### src/rtl/pong_match_ctrl_if.sv
// Signal bundle between the pong match controller and the surrounding
// top level: pin/collision inputs on one side, ball/score/audio controls
// on the other.
interface pong_match_ctrl_if;
  logic       frame_tick;
  logic       p1_srv;
  logic       p2_srv;
  logic       goal_l;
  logic       goal_r;
  logic [1:0] state;
  logic       ball_run;
  logic       ball_load;
  logic       serve_go;
  logic       serve_side;
  logic [3:0] score1;
  logic [3:0] score2;
  logic       win;
  logic       winner;
  logic       beep_point;

  // Top level / environment side: drives frame, buttons and goals.
  modport master (
    output frame_tick, p1_srv, p2_srv, goal_l, goal_r,
    input  state, ball_run, ball_load, serve_go, serve_side,
    input  score1, score2, win, winner, beep_point
  );

  // Controller side.
  modport slave (
    input  frame_tick, p1_srv, p2_srv, goal_l, goal_r,
    output state, ball_run, ball_load, serve_go, serve_side,
    output score1, score2, win, winner, beep_point
  );
endinterface

### src/rtl/pong_match_ctrl.sv
// Match sequencer for pong: serve, rally, point pause and win display,
// plus the two scores. Button and goal levels are edge-detected here so
// a held input only ever acts once.
module pong_match_ctrl #(
  parameter int WIN_SCORE     = 9,
  parameter int POINT_FRAMES  = 30,
  parameter int WIN_FRAMES    = 180,
  parameter int SERVE_TIMEOUT = 600
) (
  input  logic              clk,
  input  logic              rst_n,
  pong_match_ctrl_if.slave  bus
);

  typedef enum logic [1:0] {
    S_SERVE = 2'd0,
    S_RALLY = 2'd1,
    S_POINT = 2'd2,
    S_WIN   = 2'd3
  } state_t;

  // A state ends on the tick that brings the counter to its limit, i.e. the
  // tick seen while the counter still holds limit-1.
  localparam logic [9:0] POINT_LAST = 10'(POINT_FRAMES - 1);
  localparam logic [9:0] WIN_LAST   = 10'(WIN_FRAMES - 1);
  localparam logic [9:0] SERVE_LAST = (SERVE_TIMEOUT == 0) ? 10'd0 : 10'(SERVE_TIMEOUT - 1);
  localparam logic [3:0] WIN_VAL    = 4'(WIN_SCORE);

  state_t     r_state;
  logic [9:0] r_frameCnt;
  logic       r_p1Prev;
  logic       r_p2Prev;
  logic       r_goalLPrev;
  logic       r_goalRPrev;
  logic       r_ballRun;
  logic       r_ballLoad;
  logic       r_serveGo;
  logic       r_serveSide;
  logic [3:0] r_score1;
  logic [3:0] r_score2;
  logic       r_win;
  logic       r_winner;
  logic       r_beepPoint;

  logic       w_p1Rise;
  logic       w_p2Rise;
  logic       w_goalLRise;
  logic       w_goalRRise;
  logic       w_serverRise;
  logic       w_serveTimeout;
  logic       w_pointDone;
  logic       w_winDone;
  logic [3:0] w_score1Inc;
  logic [3:0] w_score2Inc;

  assign w_p1Rise       = bus.p1_srv & ~r_p1Prev;
  assign w_p2Rise       = bus.p2_srv & ~r_p2Prev;
  assign w_goalLRise    = bus.goal_l & ~r_goalLPrev;
  assign w_goalRRise    = bus.goal_r & ~r_goalRPrev;
  assign w_serverRise   = r_serveSide ? w_p2Rise : w_p1Rise;
  assign w_serveTimeout = (SERVE_TIMEOUT != 0) && bus.frame_tick && (r_frameCnt == SERVE_LAST);
  assign w_pointDone    = bus.frame_tick && (r_frameCnt == POINT_LAST);
  assign w_winDone      = bus.frame_tick && (r_frameCnt == WIN_LAST);
  assign w_score1Inc    = r_score1 + 4'd1;
  assign w_score2Inc    = r_score2 + 4'd1;

  // Match FSM with edge-detect history, frame counter and registered outputs.
  always_ff @(posedge clk) begin
    if (!rst_n) begin
      r_state     <= S_SERVE;
      r_frameCnt  <= 10'd0;
      r_p1Prev    <= 1'b1;
      r_p2Prev    <= 1'b1;
      r_goalLPrev <= 1'b1;
      r_goalRPrev <= 1'b1;
      r_ballRun   <= 1'b0;
      r_ballLoad  <= 1'b0;
      r_serveGo   <= 1'b0;
      r_serveSide <= 1'b1;
      r_score1    <= 4'd0;
      r_score2    <= 4'd0;
      r_win       <= 1'b0;
      r_winner    <= 1'b0;
      r_beepPoint <= 1'b0;
    end else begin
      r_p1Prev    <= bus.p1_srv;
      r_p2Prev    <= bus.p2_srv;
      r_goalLPrev <= bus.goal_l;
      r_goalRPrev <= bus.goal_r;
      r_ballLoad  <= 1'b0;
      r_serveGo   <= 1'b0;
      r_beepPoint <= 1'b0;
      case (r_state)
        S_SERVE: begin
          if (w_serverRise || w_serveTimeout) begin
            r_state    <= S_RALLY;
            r_serveGo  <= 1'b1;
            r_ballRun  <= 1'b1;
            r_frameCnt <= 10'd0;
          end else if (bus.frame_tick) begin
            r_frameCnt <= r_frameCnt + 10'd1;
          end
        end
        S_RALLY: begin
          if (w_goalLRise) begin
            r_score2    <= w_score2Inc;
            r_serveSide <= 1'b0;
            r_beepPoint <= 1'b1;
            r_ballRun   <= 1'b0;
            r_frameCnt  <= 10'd0;
            if (w_score2Inc == WIN_VAL) begin
              r_state  <= S_WIN;
              r_win    <= 1'b1;
              r_winner <= 1'b1;
            end else begin
              r_state <= S_POINT;
            end
          end else if (w_goalRRise) begin
            r_score1    <= w_score1Inc;
            r_serveSide <= 1'b1;
            r_beepPoint <= 1'b1;
            r_ballRun   <= 1'b0;
            r_frameCnt  <= 10'd0;
            if (w_score1Inc == WIN_VAL) begin
              r_state  <= S_WIN;
              r_win    <= 1'b1;
              r_winner <= 1'b0;
            end else begin
              r_state <= S_POINT;
            end
          end
        end
        S_POINT: begin
          if (w_pointDone) begin
            r_state    <= S_SERVE;
            r_ballLoad <= 1'b1;
            r_frameCnt <= 10'd0;
          end else if (bus.frame_tick) begin
            r_frameCnt <= r_frameCnt + 10'd1;
          end
        end
        S_WIN: begin
          if (w_winDone) begin
            r_state    <= S_SERVE;
            r_ballLoad <= 1'b1;
            r_win      <= 1'b0;
            r_score1   <= 4'd0;
            r_score2   <= 4'd0;
            r_frameCnt <= 10'd0;
          end else if (bus.frame_tick) begin
            r_frameCnt <= r_frameCnt + 10'd1;
          end
        end
        default: begin
          r_state <= S_SERVE;
        end
      endcase
    end
  end

  assign bus.state      = r_state;
  assign bus.ball_run   = r_ballRun;
  assign bus.ball_load  = r_ballLoad;
  assign bus.serve_go   = r_serveGo;
  assign bus.serve_side = r_serveSide;
  assign bus.score1     = r_score1;
  assign bus.score2     = r_score2;
  assign bus.win        = r_win;
  assign bus.winner     = r_winner;
  assign bus.beep_point = r_beepPoint;

endmodule

### src/flat_wrapper.sv
// flat-port wrapper written by rule: the top's interface ports become plain ports
module pong_match_ctrl_flat 
#(
  parameter int WIN_SCORE     = 9,
  parameter int POINT_FRAMES  = 30,
  parameter int WIN_FRAMES    = 180,
  parameter int SERVE_TIMEOUT = 600
)
  (clk, rst_n, bus_frame_tick, bus_p1_srv, bus_p2_srv, bus_goal_l, bus_goal_r, bus_state, bus_ball_run, bus_ball_load, bus_serve_go, bus_serve_side, bus_score1, bus_score2, bus_win, bus_winner, bus_beep_point);
  pong_match_ctrl_if bus_i ();
  input  logic clk;
  input  logic rst_n;
  input wire logic [$bits(bus_i.frame_tick)-1:0] bus_frame_tick;
  input wire logic [$bits(bus_i.p1_srv)-1:0] bus_p1_srv;
  input wire logic [$bits(bus_i.p2_srv)-1:0] bus_p2_srv;
  input wire logic [$bits(bus_i.goal_l)-1:0] bus_goal_l;
  input wire logic [$bits(bus_i.goal_r)-1:0] bus_goal_r;
  output wire logic [$bits(bus_i.state)-1:0] bus_state;
  output wire logic [$bits(bus_i.ball_run)-1:0] bus_ball_run;
  output wire logic [$bits(bus_i.ball_load)-1:0] bus_ball_load;
  output wire logic [$bits(bus_i.serve_go)-1:0] bus_serve_go;
  output wire logic [$bits(bus_i.serve_side)-1:0] bus_serve_side;
  output wire logic [$bits(bus_i.score1)-1:0] bus_score1;
  output wire logic [$bits(bus_i.score2)-1:0] bus_score2;
  output wire logic [$bits(bus_i.win)-1:0] bus_win;
  output wire logic [$bits(bus_i.winner)-1:0] bus_winner;
  output wire logic [$bits(bus_i.beep_point)-1:0] bus_beep_point;
  assign bus_i.frame_tick = bus_frame_tick;
  assign bus_i.p1_srv = bus_p1_srv;
  assign bus_i.p2_srv = bus_p2_srv;
  assign bus_i.goal_l = bus_goal_l;
  assign bus_i.goal_r = bus_goal_r;
  assign bus_state = bus_i.state;
  assign bus_ball_run = bus_i.ball_run;
  assign bus_ball_load = bus_i.ball_load;
  assign bus_serve_go = bus_i.serve_go;
  assign bus_serve_side = bus_i.serve_side;
  assign bus_score1 = bus_i.score1;
  assign bus_score2 = bus_i.score2;
  assign bus_win = bus_i.win;
  assign bus_winner = bus_i.winner;
  assign bus_beep_point = bus_i.beep_point;
  pong_match_ctrl #(.WIN_SCORE(WIN_SCORE), .POINT_FRAMES(POINT_FRAMES), .WIN_FRAMES(WIN_FRAMES), .SERVE_TIMEOUT(SERVE_TIMEOUT)) u_core (.clk(clk), .rst_n(rst_n), .bus(bus_i));
endmodule
### config.mk
export PLATFORM = ihp-sg13g2
export DESIGN_NAME = pong_match_ctrl_flat
export DESIGN_NICKNAME = d
export VERILOG_FILES = /design/src/rtl/pong_match_ctrl_if.sv /design/src/rtl/pong_match_ctrl.sv /design/src/flat_wrapper.sv
export SDC_FILE = /design/constraint.sdc
export NUM_CORES = 1
export LEC_CHECK = 0
export BUFFER_PORTS_ARGS = -buffer_cell sg13g2_buf_2
export CORE_UTILIZATION = 50
export CTS_CLUSTER_SIZE = 5
export DETAILED_ROUTE_END_ITERATION = 10
export PLACE_DENSITY = 0.69
export RECOVER_POWER = 100
export SKIP_CTS_REPAIR_TIMING = 1
export SLEW_MARGIN = 15
export SYNTH_ARGS = -nofsm -noshare
export SYNTH_HDL_FRONTEND = slang
export SYNTH_SLANG_ARGS = --single-unit
### constraint.sdc
create_clock -name clk -period 1.4 [get_ports clk]
set_input_delay 0.07 -clock clk [delete_from_list [all_inputs] [get_ports clk]]
set_output_delay 0.07 -clock clk [all_outputs]
set_load 0.02 [all_outputs]
After elaboration in Yosys (flattened, before gate mapping)
Cells that the tools add are included.
{ "totals": {"ff_bits": 31, "input_bits": 7, "output_inout_bits": 17, "elab_cells": 105} }
{ "op_classes": {"addsub": 3, "n_eq_ne": 18, "mux": 43, "bitwise": 8, "reduce_logical": 18} }
{ "op_table": {"columns": ["cell", "n"], "rows": [
  ["$mux W10", 6],
  ["$pmux W10 S4", 1],
  ["$mux W1", 21],
  ["$mux W4", 4],
  ["$pmux W4 S2", 2],
  ["$reduce_and A4 Y1", 3],
  ["$add A10 B1 Y10 const B", 1],
  ["$eq A10 B10 Y1 const B", 1],
  ["$eq A10 B5 Y1 const B", 1],
  ["$eq A10 B8 Y1 const B", 1],
  ["$mux W2", 5],
  ["$ne A2 B1 Y1 const B", 5],
  ["$add A4 B1 Y4 const B", 2],
  ["$eq A4 B4 Y1 const B", 2],
  ["$pmux W2 S4", 1],
  ["$reduce_bool A2 Y1", 4],
  ["$ne A3 B1 Y1 const B", 2],
  ["$pmux W1 S2", 3],
  ["$reduce_and A2 Y1", 3],
  ["$reduce_and A3 Y1", 2],
  ["$reduce_and A5 Y1", 1],
  ["$and A1 B1 Y1", 4],
  ["$eq A2 B2 Y1 const B", 2],
  ["$ne A2 B2 Y1 const B", 2],
  ["6 further kinds", 11]
]} }

Logic depth before layout (Yosys ltp)
Gate-level depths: netlist of the first run.
{ "depth": {"ltp_word": 6, "depth_mapped": 8} }

Worst setup path before layout of the first run
Ideal clock, no wire load.
{ "synth_path": {"path_type": "register to register", "startpoint": "register u_core.r_state[0] (netlist: u_core.bus.state[0])", "endpoint": "register u_core.r_frameCnt[7]", "setup_time_ns": 0.119, "arrival_time_ns": 0.945, "slack_ns": 0.337, "stages_incl_launch_ff": 9, "path_buffers": 3, "synth_period_minus_slack_ns": 1.063, "path_cell_list": "dfrbpq_1 -> buf_8 -> nor2b_1 -> nand3_1 -> buf_2 -> buf_8 -> nand2_1 -> xnor2_1 -> and3_1"} }
{ "synth_via": {"elab_chain_len": 2} }
{ "synth_rtl": {"columns": ["item", "line_no", "text"], "rows": [
  ["start: declaration", "pong_match_ctrl.sv:29", "state_t r_state;"],
  ["start signal: assignment", "pong_match_ctrl.sv:70", "r_state <= S_SERVE;"],
  ["start signal: assignment", "pong_match_ctrl.sv:96", "r_state <= S_RALLY;"],
  ["start signal: assignment", "pong_match_ctrl.sv:112", "r_state <= S_WIN;"],
  ["$eq A2 B2 Y1 (tied with other cells)", "pong_match_ctrl.sv:93", "case (r_state)"],
  ["$pmux W10 S4 / $ne A3 B1 Y1 (equally long branches)", null, null],
  ["end signal: assignment", "pong_match_ctrl.sv:101", "r_frameCnt <= r_frameCnt + 10'd1;"],
  ["end signal: assignment", "pong_match_ctrl.sv:139", "r_frameCnt <= r_frameCnt + 10'd1;"],
  ["end signal: assignment", "pong_match_ctrl.sv:151", "r_frameCnt <= r_frameCnt + 10'd1;"],
  ["end: declaration", "pong_match_ctrl.sv:30", "logic [9:0] r_frameCnt;"]
]} }
Several ways; a longest one is shown, not always the timed one.
A chain may end at the register's enable or synchronous reset.

Worst setup path after layout of the first run
{ "layout_path": {"startpoint": "register u_core.r_frameCnt[0]", "endpoint": "register u_core.r_frameCnt[4]"} }
{ "layout_via": {"elab_chain_len": 5} }
{ "layout_rtl": {"columns": ["item", "line_no"], "rows": [
  ["branches (longest 4 deep; another with $add A10 B1 Y10)", null],
  ["$pmux W10 S4 (*)", "pong_match_ctrl.sv:93"]
]} }
Every way passes the cells marked *.

==> results_dict.tcl, run 1 <==
set metrics [dict create \
    status "finished clean" \
    syn_area_mm2 0.00305 \
    drc 0 \
    clock_latency_ps 220 \
    port_buffers 23 \
    fillCellCount 327 \
    grt_setup_unrepaired "false" \
    final_antenna_net_count 0 \
    synth_seq_cells 31 \
    diodes 0 \
    seqCellArea_mm2 0.00152 \
    fin_total_pwr_uw 1780 \
    path_clk_slew_ps 40 \
    min_path_type "primary input to register" \
    grt_overflow 0 \
    fmax_ghz 0.795 \
    syn_inst 183 \
    gp_congestion 0.453 \
    critPathMaxFanout 6 \
    fanout_violations 0 \
    reg2reg_from "u_core.r_frameCnt[0]" \
    min_period_over_period_pct 89.8 \
    p_leak_uw 0.157 \
    setup_tns_ps 0 \
    cp-startpoint "u_core.r_frameCnt[0]" \
    rows 20 \
    routed_wl_mm 5.29 \
    synthFlopType "dfrbpq_1" \
    critPathCapture "u_core.r_frameCnt[4]" \
    end_kind "register" \
    floorplan.io_pins 24 \
    syn2layout_area_growth_pct 16.4 \
    crit_type "register to register" \
    hpwl_mm 4.10 \
    startpoint_type "register" \
    yosysWarnings 1 \
    grt_pass1_vias 1428 \
    start_util_pct 51.9 \
    ff2ff_path_depth 5 \
    hold_violations 0 \
    wl_metal2_mm 2.89 \
    cp.arrival_ps 1360 \
    drt-initial-drc-count 64 \
    slew_headroom_pct 90.8 \
    fin_crit_ps 1260 \
    wl_metal4_um 62 \
    grt_pass1_wl_mm 8.65 \
    coreArea_mm2 0.00588 \
    cts_inserted_buffers 9 \
    avgSynthCellArea_um2 16.7 \
    final_layout_size_suffix_gt1_share_pct 7.26 \
    cap_violations 0 \
    detail_route.wl_per_cell_um 21.3 \
    irDropWorstVdd_mv 6.31 \
    die_area_mm2 0.0128 \
    vias 1408 \
    fp.dieH_um 113 \
    cts_buffer_depth 2 \
    grt_use_total_pct 6.35 \
    worst_pin_slew_ps 231 \
    nNetsFinal 256 \
    timing.rr.end "u_core.r_frameCnt[4]" \
    route.metal3.wl_mm 2.34 \
    clock-sinks 31 \
    regToRegSetupSlack_ps 140 \
    taps 0 \
    cts_max_level 3 \
    finClkSkew_ps 5.50 \
    dr.pass1.iters 5 \
    multi_input_area_mm2 0.00138 \
    viasPerCell 5.68 \
    clock-root-buffer "buf_4" \
    required_ps 1500 \
    chipWidth_um 113 \
    setup_viol 0 \
    fin_worst_hold_slack_ps 21.0 \
    seq_area_frac_synth_pct 49.8 \
    grt_max_degree 9 \
    cts_tree "done" \
    final_max_slew_viol_count 0 \
    powerDensity_mw_per_mm2 501 \
    synth_cell_types 30 \
    antenna_found_initial 0 \
]
## layout by cell type (no fill, tap or decap)
master,n
tiehi,31
and4_1,3
buf_1,25
xnor2_1,9
dfrbpq_1,31
nand2_1,8
nor2_2,1
nand4_1,13
nor2b_1,5
inv_1,9
nand3_1,14
nor3_1,10
a221oi_1,1
nor2b_2,1
nand2b_1,10
nand3b_1,1
a21o_1,2
nor3_2,2
a22oi_1,3
nor4_1,2
dlygate4sd3_1,1
buf_4,9
and2_1,10
xor2_1,6
a21oi_1,6
nor2_1,15
or2_1,2
buf_2,5
o21ai_1,9
and3_1,4
## cells in the mapped netlist (4+ instances only)
library cell	number	area [um2]
dfrbpq_1	31	1520
nor2_1	15	109
nand3_1	14	127
nand4_1	13	142
nand2b_1	10	90.7
nor3_1	10	90.7
and2_1	9	81.6
o21ai_1	9	81.6
xnor2_1	9	131
inv_1	8	43.5
nand2_1	8	58.1
a21oi_1	6	54.4
xor2_1	6	87.1
nor2b_1	5	45.4
and3_1	4	50.8
## report_power, final
part,internal (uW),switching [uW]
Combinational,41.5,72.3
Clock,236,203
Sequential,1210,12.6
## kinds of logic after synthesis
kind of cell	count (synthesis)	share of synthesized area (%)
AND/OR/NAND/NOR	101	31.4
XOR/XNOR	15	7.14
buffers and inverters	14	4.52
AO/OA/AOI/OAI	21	6.84
flip-flops	31	49.8
other	1	0.238
## per-stage QoR
stage	setup slack (ps)	util, %	cell area [um2]	cells
3_5_place_dp	182	58.4	3430	237
6_report	142	60.4	3550	248
5_1_grt	41.6	60.4	3550	248
2_1_floorplan	337	-	3270	213
3_3_place_gp	227	58.4	3430	237
4_1_cts	168	60.7	3570	247
## state kept, by name (all words and copies together), names as in the netlist, 2 cells and up
signal,count
u_core.r_frameCnt,10
u_core.bus.score1,4
u_core.bus.state,2
u_core.bus.score2,4
## worst max-delay path, stage by stage, from the launching register on
cell and delay (ps):
dfrbpq_1 230, and2_1 170, nand4_1 180, o21ai_1 240, and4_1 250, nor3_1 60
## layout make-up
type / instances / share of cell area [%]
Clock inverter: 1 / 0.153
Inverter: 8 / 1.23
Sequential cell: 31 / 42.8
Clock buffer: 9 / 3.68
Timing Repair Buffer: 31 / 6.85
Multi-Input combinational cell: 137 / 39.0
Tie cell: 31 / 6.34
## how the worst min path moves through the flow
stage          startpoint                  to  slack (ps)  cells after the start
3_3_place_gp   bus_goal_l  u_core.r_goalLPrev         240                      2
6_report       bus_goal_l  u_core.r_goalLPrev          20                      2
4_1_cts        bus_goal_r  u_core.r_goalRPrev           3                      2
5_1_grt        bus_p1_srv     u_core.r_p1Prev           3                      2
3_5_place_dp   bus_goal_r  u_core.r_goalRPrev         240                      2
2_1_floorplan  bus_goal_l  u_core.r_goalLPrev         170                      1
## routing by layer
metal / up-vias / track usage [%] / share of wire [%]
Metal1: 763 / - / -
Metal2: 631 / 16.8 / 55
Metal3: 14 / 9.52 / 44
Metal4: 0 / 0 / 1.2
Metal5: - / 0 / 0
Power figures use the tool's default switching activity.
==> run 2, diff against run 1 <==
- GPL_TIMING_DRIVEN: unset -> 0
==> results_dict.tcl, run 2 (same netlist as run 1, synthesis figures left out) <==
set metrics [dict create \
    floorplan.io_pins 24 \
    port_buffers 22 \
    final_cell_area_mm2 0.00362 \
    clock-sinks 31 \
    cp_cell_sequence "buf_8 > buf_2 > nor2b_2 > nand3_1 > buf_4 > buf_8 > buf_2 > nand3_1 > xor2_1 > nor3_1" \
    hold_violations 0 \
    busiest_layer "Metal2" \
    diodes 0 \
    p_leak_uw 0.153 \
    cap_violations 0 \
    routed_wl_mm 5.25 \
    grt_pass1_wl_mm 8.54 \
    path_buf_inv 5 \
    fp.dieH_um 113 \
    cts_tree "done" \
    grtUsagemetal4_pct 0 \
    hold_start "bus_goal_l" \
    grt_overflow 0 \
    finClkSkew_ps 3.20 \
    metal3_usage_pct 9.69 \
    grtUsagemetal2_pct 15.9 \
    final_core_util_pct 61.6 \
    chipWidth_um 113 \
    cts_inserted_buffers 9 \
    critPathMaxFanout 8 \
    taps 0 \
    detail_route.wl_per_cell_um 21.0 \
    required_ps 1480 \
    fanout_violations 0 \
    reg2reg_from "u_core.bus.state[0]" \
    crit_path_max_incr_delay_ps 190 \
    coreArea_mm2 0.00588 \
    cp-startpoint "u_core.bus.state[0]" \
    start_util_pct 51.9 \
    clock_latency_ps 220 \
    gp_congestion 0.451 \
    drc 0 \
    worst_pin_slew_ps 242 \
    cp.arrival_ps 1410 \
    path_depth 10 \
    timing.rr.end "u_core.r_frameCnt[2]" \
    final_layout_size_suffix_gt1_share_pct 10.4 \
    startpoint_type "register" \
    syn2layout_area_growth_pct 18.8 \
    setup_viol 0 \
    route.metal3.wl_mm 2.37 \
    grt_pass1_vias 1424 \
    path_clk_slew_ps 40 \
    regMostFlops "u_core.r_frameCnt" \
    irDropWorstVdd_mv 4.01 \
    min_period_over_period_pct 95.1 \
    cp_top_family "buffers and inverters" \
    viasPerCell 5.83 \
    final_antenna_net_count 0 \
    status "finished clean" \
    rows 20 \
    die_area_mm2 0.0128 \
    wl_metal2_mm 2.65 \
    fin_crit_ps 1330 \
    end_kind "register" \
    min_to "u_core.r_goalLPrev" \
    dr.pass1.iters 4 \
    grt_use_total_pct 6.22 \
    hold_path_depth 2 \
    wl_metal4_um 235 \
    crit_type "register to register" \
    dpl_cell_area_mm2 0.00350 \
    largest_reg_flops 10 \
    hpwl_mm 4.08 \
    cts_buffer_depth 2 \
    min_path_type "primary input to register" \
    ff2ff_path_depth 10 \
    regToRegSetupSlack_ps 70 \
    powerDensity_mw_per_mm2 496 \
    most-common-layout-cells "dfrbpq_1, tiehi, buf_1" \
    drt-initial-drc-count 44 \
    nNetsFinal 258 \
    cts_max_level 3 \
    grt_max_degree 9 \
    slew_headroom_pct 90.3 \
    antenna_found_initial 0 \
    vias 1458 \
    clock-root-buffer "buf_4" \
    fmax_ghz 0.751 \
    final_max_slew_viol_count 0 \
    crit_path_top_delay_cell "dfrbpq_1" \
]
run 2: stage by stage:
stage | setup TNS [ps] | total power, uW | instances | hold slack [ps] | worst slack [ps]
detailed placement | -51.1 | 1360 | 240 | 247 | -26.1
finish | 0 | 1790 | 250 | 25.2 | 68.5
global placement | 0 | 1350 | 235 | 240 | 226
floorplan | 0 | 1320 | 213 | 167 | 337
CTS | -139 | 1800 | 250 | 14.7 | -47.7
global route | -35.4 | 1860 | 250 | 5.98 | -28.5
run 2: final cells by class:
cell class,instances,area [um2]
inverters,8,43.5
flip-flops and latches,31,1520
fillers,334,2260
tie cells,31,225
plain buffers,6,99.8
clock buffers,9,131
clock inverters,1,5.44
repair buffers,27,210
multi-input cells,137,1390
run 2: power by group:
part / internal, uW / switching, uW
clock network: 236 / 204
registers: 1210 / 9.85
logic: 54.0 / 77.9
total: 1500 / 292
run 2: worst register-to-register path, stage delays in order, from the launching register on:
cell      delay, ps
dfrbpq_1        190
buf_8            80
buf_2           110
nor2b_2         100
nand3_1          40
buf_4           120
buf_8            80
buf_2           120
nand3_1         130
xor2_1          120
nor3_1           90
run 2: routing by layer:
layer | share of wire, % | vias to the layer above
Metal1 | - | 764
Metal4 | 4.5 | 0
Metal5 | 0 | -
Metal3 | 45 | 55
Metal2 | 50 | 639
run 2: worst max-delay path by stage:
stage / slack [ps] / to
2_1_floorplan: 340 / u_core.r_frameCnt[7]
3_3_place_gp: 230 / u_core.r_frameCnt[1]
3_5_place_dp: -30 / u_core.r_frameCnt[1]
4_1_cts: -50 / u_core.r_frameCnt[1]
5_1_grt: -30 / u_core.r_frameCnt[2]
6_report: 70 / u_core.r_frameCnt[2]
